==> src/rtl/parity_pkg.sv <==
// Shared definitions for the word-parity path (generator and receiver sides).
// Contents:
//   parity_rx_state_e : receiver lock FSM states (RUN, LOCKED)
//   PARITY_MAX_W      : widest data word parity_err() accepts
//   parity_err()      : 1 when {data, par} fails the even/odd parity check
package parity_pkg;

  typedef enum logic {
    RUN    = 1'b0,
    LOCKED = 1'b1
  } parity_rx_state_e;

  localparam int unsigned PARITY_MAX_W = 1024;

  // Callers zero-extend narrower words; zero bits leave the reduction unchanged.
  function automatic logic parity_err(input logic [PARITY_MAX_W-1:0] data,
                                      input logic par,
                                      input logic odd);
    return (^data) ^ par ^ odd;
  endfunction

endpackage

==> src/rtl/parity_check_rx_if.sv <==
// Valid/ready stream bundle for parity_check_rx.
// Input side : in_valid, in_ready, in_data, in_parity
// Output side: out_valid, out_ready, out_data, out_err
// Modports: slave = the receiver, master = the party driving words in and
// consuming words out.
interface parity_check_rx_if #(
  parameter int unsigned DATA_W = 32
) ();

  logic              in_valid;
  logic              in_ready;
  logic [DATA_W-1:0] in_data;
  logic              in_parity;
  logic              out_valid;
  logic              out_ready;
  logic [DATA_W-1:0] out_data;
  logic              out_err;

  modport slave (
    input  in_valid, in_data, in_parity, out_ready,
    output in_ready, out_valid, out_data, out_err
  );

  modport master (
    output in_valid, in_data, in_parity, out_ready,
    input  in_ready, out_valid, out_data, out_err
  );

endinterface

==> src/rtl/parity_rx_stage.sv <==
// One-entry valid/ready register slice carrying {data, err}.
// Ports:
//   clock, reset_n   : clock, async active-low reset (drops the held word)
//   s_valid/s_ready  : upstream handshake; s_ready does not depend on s_valid
//   s_data, s_err    : word and its error tag
//   m_valid/m_ready  : downstream handshake
//   m_data, m_err    : registered word, held while m_valid && !m_ready
module parity_rx_stage #(
  parameter int unsigned DATA_W = 32
) (
  input  logic              clock,
  input  logic              reset_n,
  input  logic              s_valid,
  output logic              s_ready,
  input  logic [DATA_W-1:0] s_data,
  input  logic              s_err,
  output logic              m_valid,
  input  logic              m_ready,
  output logic [DATA_W-1:0] m_data,
  output logic              m_err
);

  assign s_ready = !m_valid || m_ready;

  always_ff @(posedge clock or negedge reset_n) begin
    if (!reset_n) begin
      m_valid <= 1'b0;
      m_data  <= '0;
      m_err   <= 1'b0;
    end else if (s_ready) begin
      m_valid <= s_valid;
      if (s_valid) begin
        m_data <= s_data;
        m_err  <= s_err;
      end
    end
  end

endmodule

==> src/rtl/parity_check_rx.sv <==
// Receive end of the word-parity path. Checks {data, parity} words in even or
// odd mode, forwards each word one cycle later with an error tag, counts
// errors (saturating), keeps a sticky error flag, and locks the input after
// ERR_LIMIT consecutive bad words until clear_err.
// Ports:
//   clock, reset_n : clock, async active-low reset
//   odd_mode       : 0 = even parity, 1 = odd parity (per accepted word)
//   clear_err      : pulse; clears counters/sticky, leaves LOCKED
//   bus            : parity_check_rx_if.slave (in_* / out_* streams)
//   sticky_err     : set on any counted error
//   err_count      : total counted errors, saturating at all-ones
//   locked         : 1 while in LOCKED
// Build option: PARITY_DROP_EN -- bad words are counted but not forwarded,
// and out_err is then always 0.
module parity_check_rx
  import parity_pkg::*;
#(
  parameter int unsigned DATA_W    = 32,
  parameter int unsigned CNT_W     = 16,
  parameter int unsigned ERR_LIMIT = 4
) (
  input  logic                 clock,
  input  logic                 reset_n,
  input  logic                 odd_mode,
  input  logic                 clear_err,
  parity_check_rx_if.slave     bus,
  output logic                 sticky_err,
  output logic [CNT_W-1:0]     err_count,
  output logic                 locked
);

  parity_rx_state_e  state, state_nxt;
  logic              alive;
  logic [7:0]        consec;
  logic              stage_ready;
  logic              accept;
  logic              word_err;
  logic              bad;
  logic              stage_valid;
  logic              stage_err;
  logic [DATA_W-1:0] in_word;

  // Holds in_ready low through reset without routing reset_n into the datapath.
  always_ff @(posedge clock or negedge reset_n) begin
    if (!reset_n) alive <= 1'b0;
    else          alive <= 1'b1;
  end

  assign in_word      = bus.in_data;
  assign bus.in_ready = alive && (state == RUN) && stage_ready;
  assign accept       = bus.in_valid && bus.in_ready;
  assign word_err     = parity_err(PARITY_MAX_W'(in_word), bus.in_parity, odd_mode);
  assign bad          = accept && word_err;
  assign locked       = (state == LOCKED);

`ifdef PARITY_DROP_EN
  assign stage_valid = accept && !word_err;
  assign stage_err   = 1'b0;
`else
  assign stage_valid = accept;
  assign stage_err   = word_err;
`endif

  parity_rx_stage #(
    .DATA_W (DATA_W)
  ) u_stage (
    .clock   (clock),
    .reset_n (reset_n),
    .s_valid (stage_valid),
    .s_ready (stage_ready),
    .s_data  (in_word),
    .s_err   (stage_err),
    .m_valid (bus.out_valid),
    .m_ready (bus.out_ready),
    .m_data  (bus.out_data),
    .m_err   (bus.out_err)
  );

  always_ff @(posedge clock or negedge reset_n) begin
    if (!reset_n) state <= RUN;
    else          state <= state_nxt;
  end

  // Lock on the bad accept that brings consec up to ERR_LIMIT; a same-cycle
  // clear_err wins, so that word neither counts nor locks.
  always_comb begin
    state_nxt = state;
    unique case (state)
      RUN: begin
        if (!clear_err && bad && (consec == 8'(ERR_LIMIT - 1)))
          state_nxt = LOCKED;
      end
      LOCKED: begin
        if (clear_err)
          state_nxt = RUN;
      end
      default: state_nxt = RUN;
    endcase
  end

  always_ff @(posedge clock or negedge reset_n) begin
    if (!reset_n) begin
      err_count  <= '0;
      sticky_err <= 1'b0;
      consec     <= '0;
    end else if (clear_err) begin
      err_count  <= '0;
      sticky_err <= 1'b0;
      consec     <= '0;
    end else if (bad) begin
      if (err_count != '1)
        err_count <= err_count + 1'b1;
      sticky_err <= 1'b1;
      consec     <= consec + 1'b1;
    end else if (accept) begin
      consec <= '0;
    end
  end

endmodule
==> src/flat_wrapper.sv <==
// flat-port wrapper written by rule: the top's interface ports become plain ports
module parity_check_rx_flat import parity_pkg::*;
#(
  parameter int unsigned DATA_W    = 32,
  parameter int unsigned CNT_W     = 16,
  parameter int unsigned ERR_LIMIT = 4
)
  (clock, reset_n, odd_mode, clear_err, sticky_err, err_count, locked, bus_in_valid, bus_in_data, bus_in_parity, bus_out_ready, bus_in_ready, bus_out_valid, bus_out_data, bus_out_err);
  parity_check_rx_if #(.DATA_W(DATA_W)) bus_i ();
  input  logic clock;
  input  logic reset_n;
  input  logic odd_mode;
  input  logic clear_err;
  output logic sticky_err;
  output logic [CNT_W-1:0] err_count;
  output logic locked;
  input wire logic [$bits(bus_i.in_valid)-1:0] bus_in_valid;
  input wire logic [$bits(bus_i.in_data)-1:0] bus_in_data;
  input wire logic [$bits(bus_i.in_parity)-1:0] bus_in_parity;
  input wire logic [$bits(bus_i.out_ready)-1:0] bus_out_ready;
  output wire logic [$bits(bus_i.in_ready)-1:0] bus_in_ready;
  output wire logic [$bits(bus_i.out_valid)-1:0] bus_out_valid;
  output wire logic [$bits(bus_i.out_data)-1:0] bus_out_data;
  output wire logic [$bits(bus_i.out_err)-1:0] bus_out_err;
  assign bus_i.in_valid = bus_in_valid;
  assign bus_i.in_data = bus_in_data;
  assign bus_i.in_parity = bus_in_parity;
  assign bus_i.out_ready = bus_out_ready;
  assign bus_in_ready = bus_i.in_ready;
  assign bus_out_valid = bus_i.out_valid;
  assign bus_out_data = bus_i.out_data;
  assign bus_out_err = bus_i.out_err;
  parity_check_rx #(.DATA_W(DATA_W), .CNT_W(CNT_W), .ERR_LIMIT(ERR_LIMIT)) u_core (.clock(clock), .reset_n(reset_n), .odd_mode(odd_mode), .clear_err(clear_err), .bus(bus_i), .sticky_err(sticky_err), .err_count(err_count), .locked(locked));
endmodule
==> config.mk <==
export PLATFORM = ihp-sg13g2
export DESIGN_NAME = parity_check_rx_flat
export DESIGN_NICKNAME = d
export VERILOG_FILES = /design/src/rtl/parity_pkg.sv /design/src/rtl/parity_check_rx_if.sv /design/src/rtl/parity_rx_stage.sv /design/src/rtl/parity_check_rx.sv /design/src/flat_wrapper.sv
export SDC_FILE = /design/constraint.sdc
export NUM_CORES = 1
export LEC_CHECK = 0
export BUFFER_PORTS_ARGS = -buffer_cell sg13g2_buf_4
export CAP_MARGIN = 30
export CORE_MARGIN = 22
export CORE_UTILIZATION = 57
export DETAILED_ROUTE_END_ITERATION = 16
export PLACE_DENSITY = 0.91
export SLEW_MARGIN = 10
export SYNTH_ARGS = -nofsm -noshare
export SYNTH_HDL_FRONTEND = slang
export SYNTH_SLANG_ARGS = --single-unit
==> constraint.sdc <==
create_clock -name clock -period 2.6 [get_ports clock]
set_input_delay 0.13 -clock clock [delete_from_list [all_inputs] [get_ports clock]]
set_output_delay 0.13 -clock clock [all_outputs]
set_load 0.005 [all_outputs]
Yosys cells after proc, flatten, opt, wreduce, memory -nomap -nowiden
Cells that the tools add are included.
W data, S select, Z words.
Cells by class
  $add $sub $neg: 2
  multipliers: 0
  div/mod/pow operators: 0
  magnitude comparators: 0
  eq/ne operators: 2
  shifts and indexed selects: 0
  mux-type cells: 11
  bitwise logic cells: 3
  reductions and logical operators: 15
Operators by type and width (count)
  $reduce_xor A1024 Y1: 1
  $mux W16: 3
  $mux W8: 3
  $add A16 B1 Y16 const B: 1
  $ne A16 B16 Y1 const B: 1
  $add A8 B1 Y8 const B: 1
  $eq A8 B2 Y1 const B: 1
  $logic_and A1 B1 Y1: 6
  $mux W1: 4
  $reduce_and A2 Y1: 2
  $reduce_bool A2 Y1: 2
  $reduce_bool A3 Y1: 1
  $logic_not A1 Y1: 2
  $pmux W1 S2: 1
  $xor A1 B1 Y1: 2
  $logic_or A1 B1 Y1: 1
  $not A1 Y1: 1
Word-level totals
  register bits after elaboration: 61
  bits in latches: 0
  memory bits (writable): 0
  bits in read-only memories: 0
  bits of input ports: 39
  logic and storage cells: 41
  memories kept: 0

Depth between registers and ports, before layout
  depth after elaboration: 9
  depth in mapped cells: 9
  gate-level depth less buffers: 8

Modules after synthesis
From an unflattened synthesis, not the netlist that was laid out.
Unflattened totals
  cell total of the unflattened synthesis: 281
  area total of the unflattened synthesis: 5611.9 um^2
Modules (own cells, without submodules)
  parity_check_rx: times used 1, cells an instance 208, area each 3236.8 um^2
  parity_rx_stage: times used 1, cells an instance 73, area each 2375.0 um^2

Worst setup path before layout
OpenSTA, ideal clock, no wires.
  path type: in2reg
  start: input bus_in_data[28]
  end: register u_core.err_count[4]
  data arrival time: 1270 ps
  path slack: 1208 ps
  stages on the path: 9
  path through: xor2_1 > xnor2_1 > xnor2_1 > xnor2_1 > xnor2_1 > xnor2_1 > buf_2 > nor4_1 > mux2_1
On the way
  longest elaborated chain between the ends: 6
Ends and longest elaborated chain
  start: declaration: line flat_wrapper.sv:18  | input wire logic [$bits(bus_i.in_data)-1:0] bus_in_data;
  $reduce_xor A1024 Y1: line parity_pkg.sv:19  | return (^data) ^ par ^ odd;
  $xor A1 B1 Y1 (2 in a row): line parity_pkg.sv:19
  $logic_and A1 B1 Y1: line parity_check_rx.sv:53  | assign bad = accept && word_err;
  $reduce_bool A2 Y1 (no line)
  $reduce_and A2 Y1 (no line)
  end signal: assignment: line parity_check_rx.sv:112  | err_count <= err_count + 1'b1;
  end: declaration: line parity_check_rx.sv:28  | output logic [CNT_W-1:0] err_count,
No other way between the ends.
A chain may end at the register's enable or synchronous reset.

Worst setup path after layout
  start: input bus_in_data[20]
  end: register u_core.err_count[9]
Same word-level chain as after synthesis.

==> impl_summary.txt <==
----------------------------------------------------
[Global routing]
  Number of antenna violations at the first check in global routing ... 0
  Maximum number of pins on one net before global-route repair ... 17
  Grt Metal2 use ... 29.1%
  Total congestion overflow after global routing ... 0
  Vias in the first global route ... between 2000 and 3000
  Metal3 track demand over resource ... 11.6%
  Wire length of the first global-routing pass ... 20300 um
  Global-route total usage across every layer ... between 9 and 10%
  GR peak layer ... Metal2
  Global Route Metal4 Usage ... less than 1%

[Floorplan]
  Core Footprint ... 9210 um2
  Area enclosed by the die boundary ... between 20000 and 25000 um2
  Placement Rows ... 25
  Starting utilization of the core area ... 58.9%
  Number of top-level pins ... a little over 90
  Die width ... around 140 um
  Well tap count ... 0
  Height of the die ... approximately 140 um

[Setup path]
  RR Endpoint ... u_core.err_count[0]$_DFFE_PN0P_
  Path type of the worst setup path ... input pin to register
  Crit-path cells ... dlygate4sd3_1 > buf_4 > xnor2_1 > xnor2_1 > xnor2_1 > xnor2_1 > xnor2_1 > xnor2_1 > buf_1 > nor3_1 > mux2_1
  Worst path slowest cell ... sg13g2_dlygate4sd3_1
  Critical path required time ... around 2.8 ns
  Startpoint of the worst register-to-register path ... u_core.err_count[0]$_DFFE_PN0P_
  Element type at the critical path start ... input pin
  Slack of the worst reg-to-reg path ... 0.94 ns
  Delay-heaviest family, CP ... XOR/XNOR gates
  Critical Path Sink Type ... register
  Cell count along the critical path ... 11
  Worst path max stage delay ... roughly 0.37 ns
  Buf/Inv on CP ... 3
  Cell mode on critical path ... sg13g2_xnor2_1
  Path depth of the worst reg2reg path ... 8
  CP Data Arrival Time ... around 2.1 ns
  Largest fanout on the critical path ... 8

[Layout]
  Leading cell types in the layout, fill and taps excluded ... sg13g2_buf_4, sg13g2_dfrbpq_1, sg13g2_mux2_1, sg13g2_xnor2_1, sg13g2_dlygate4sd3_1
  Synthesis-to-finish area growth ... 42.6%
  Number of nets in the layout ... about 460
  Ant. Diodes ... 0
  Final core utilization ... 84.0%
  Filler Cell Count ... just under 300
  Share of post-route cells with drive strength above 1 ... between 20% and 30%
  Most common cell after layout, fill and taps aside ... sg13g2_buf_4

[Synth]
  Combinational family with the most area after synthesis ... simple AND/OR/NAND/NOR gates
  Post-synth top area share ... a little under three fifths
  Count of distinct cell types in the synthesized netlist ... 27
  Count of synthesis-stage warnings from yosys ... 1
  Total of flip-flops plus latches after synthesis ... between 60 and 70
  Netlist Area Pre-Place ... approximately 5400 um2
  Share of the yosys chip area belonging to registers ... 55.1%
  Xor-xnor portion of the synthesized cell area ... under 10%
  Simple-gate portion of the synthesized area ... between 10% and 20%
  Number of instances in the synthesized netlist ... between 200 and 300
  Average size of a mapped cell ... around 21 um2
  Largest cells by area after synthesis ... sg13g2_dfrbpq_1, sg13g2_mux2_1, sg13g2_xnor2_1, sg13g2_nor2_1, sg13g2_a21oi_1
  Yosys top cell by area ... sg13g2_dfrbpq_1
  Multiplexer fraction of the synthesized cell area ... between 10% and 20%
  Share of the synthesized area in compound gates (AO/OA/AOI/OAI) ... approximately 3.6%
  Post-synthesis net count ... 303

[Route]
  Drt total wl ... 13700 um
  Vias after detailed routing ... roughly 2600
  Via-per-instance ratio ... between 6 and 7
  Wire per inst ... ~33 um
  Post-DRT Antenna Nets ... 0
  Router iterations before antenna repair ... 4
  Remaining routing DRC violations ... 0
  Number of DRC violations after detailed-routing iteration 0 ... 207

[Clocking]
  Clock tree from TritonCTS ... done
  Clock latency on the worst-skew pair ... 0.33 ns
  Gates resized, CTS repair ... 0
  Sinks on Clock Net ... 61
  Cell at the root of the clock tree ... sg13g2_buf_4
  Clock slew at reported path FFs ... approximately 0.030 ns
  Number of hold buffers added after cts ... 28
  CTS HTree Levels ... 4
  Total CTS buffers ... 17
  Clock buffer depth ... 2
  Setup bufs post-CTS ... 0

[Timing]
  Final setup violating endpoints ... 0
  Transition time at the pin with the least slew margin ... between 0.2 and 0.3 ns
  Achievable Freq ... ~540 MHz
  Portion of the clock cycle consumed by the worst path in the final layout ... 71.5%
  Count of final hold-check violations ... 0
  Clock Skews ... between 0.008 and 0.009 ns
  Setup repair after global routing missed its margin ... no
  Min Tclk post-route ... around 1.9 ns
  Pins over their fanout limit ... 1
  Final hold slack ... approximately 0.015 ns
  Final count of pins violating max slew ... 0
  Post-Route Setup TNS ... 0 ns
  Worst relative slew slack ... 88.1%

[Placement]
  Weighted congestion at the end of routability-driven global placement ... around 0.52
  Detailed-placement wirelength estimate ... between 9000 and 10000 um
  Count of buffers inserted at the top-level ports ... between 90 and 100

[Status]
  Failing checks ... fanout limit
  Outcome ... finished, violations left

[Min path]
  Capture endpoint of the worst hold path ... u_core.u_stage.m_data[26]$_DFFE_PN0P_
  Min-delay src ... bus_in_data[26]
  Worst hold path cell count ... 2
  Hold WC Path Type ... input pin to register

[Pwr]
  Design Power ... 2.76 mW
  Leakage power of the design ... 172 nW
  Maximum vdd drop ... 2560 uV
  Cell area power density ... between 300 and 400 nW/um2

[Run]
  Total of max-cap violations ... 0

----------------------------------------------------
[through the flow]
| stage | std cells | setup slack (ns) | area [um2] |
|---|---|---|---|
| floorplan | 264 | 1.21 | 5420 |
| global placement | 366 | 0.989 | 6820 |
| detailed placement | 366 | 0.937 | 6820 |
| CTS | 414 | 0.861 | 7680 |
| global route | 417 | 0.611 | 7730 |
| finish | 417 | 0.742 | 7730 |
[logic make-up (layout without fill, tap and decap cells)]
logic type                Yosys count  after routing
and+or+nand+nor                    87             87
DFF                                61             61
muxes                              41             41
xor gates and xnor gates           37             37
AOI/OAI and AO/OA                  21             21
buffers and inverters              16            169
other                               1              1
[routing by layer]
metal / part of all wire, % / wire length (um) / up-vias
Metal1: - / - / 1275
Metal4: 8.1 / 1110 / 0
Metal2: 58 / 7900 / 1184
Metal3: 34 / 4670 / 138
Metal5: 0 / 0 / -
[power by group]
group,switching (mW),total (mW),internal (mW)
Combinational,0.261,0.555,0.294
Clock,0.279,0.745,0.466
Sequential,0.0566,1.46,1.41
Total,0.596,2.76,2.17
[cells in the mapped netlist]
library cell     instances
sg13g2_mux2_1           41
sg13g2_nor2b_1           7
sg13g2_xnor2_1          32
sg13g2_and3_1            3
sg13g2_nor4_1            6
sg13g2_or2_1             2
sg13g2_nand4_1           7
sg13g2_nand2_1           8
sg13g2_inv_1             5
sg13g2_nand3_1           8
sg13g2_buf_1             8
sg13g2_and4_1            4
sg13g2_dfrbpq_1         61
sg13g2_o21ai_1           8
sg13g2_nor3_1            6
sg13g2_nand2b_1          2
sg13g2_a21oi_1          11
sg13g2_xor2_1            5
sg13g2_a21o_1            2
sg13g2_nor2_1           17
sg13g2_or4_1             1
sg13g2_nor3_2            1
sg13g2_and2_1            9
sg13g2_buf_2             3
sg13g2_or3_1             5
sg13g2_tiehi             1
sg13g2_nand3b_1          1
[cell type report]
type	instances	area (um2)	area share (%)
repair buffers	144	1990	25.7
tie cells	1	7.26	0.0939
clock buffers	17	392	5.07
multi-input cells	186	2310	29.9
flip-flops and latches	61	2990	38.7
clock inverters	3	16.3	0.211
inverters	5	27.2	0.352
[worst max path at each step]
stage | startpoint | endpoint | slack [ns]
2_1_floorplan | bus_in_data[28] | u_core.err_count[4]$_DFFE_PN0P_ | 1.21
3_3_place_gp | bus_in_data[2] | u_core.consec[3]$_DFFE_PN0P_ | 0.99
3_5_place_dp | bus_in_data[2] | u_core.err_count[9]$_DFFE_PN0P_ | 0.94
4_1_cts | bus_in_data[20] | u_core.err_count[9]$_DFFE_PN0P_ | 0.86
5_1_grt | bus_in_data[20] | u_core.err_count[9]$_DFFE_PN0P_ | 0.61
6_report | bus_in_data[20] | u_core.err_count[9]$_DFFE_PN0P_ | 0.74
[flip-flops by register name, indices dropped and copies added, names as in the netlist]
register	cells
u_core.alive	1
u_core.sticky_err	1
u_core.u_stage.m_err	1
u_core.err_count	16
u_core.locked	1
u_core.consec	8
u_core.u_stage.m_valid	1
u_core.u_stage.m_data	32
Note: power is estimated with default switching activity, not from simulation.
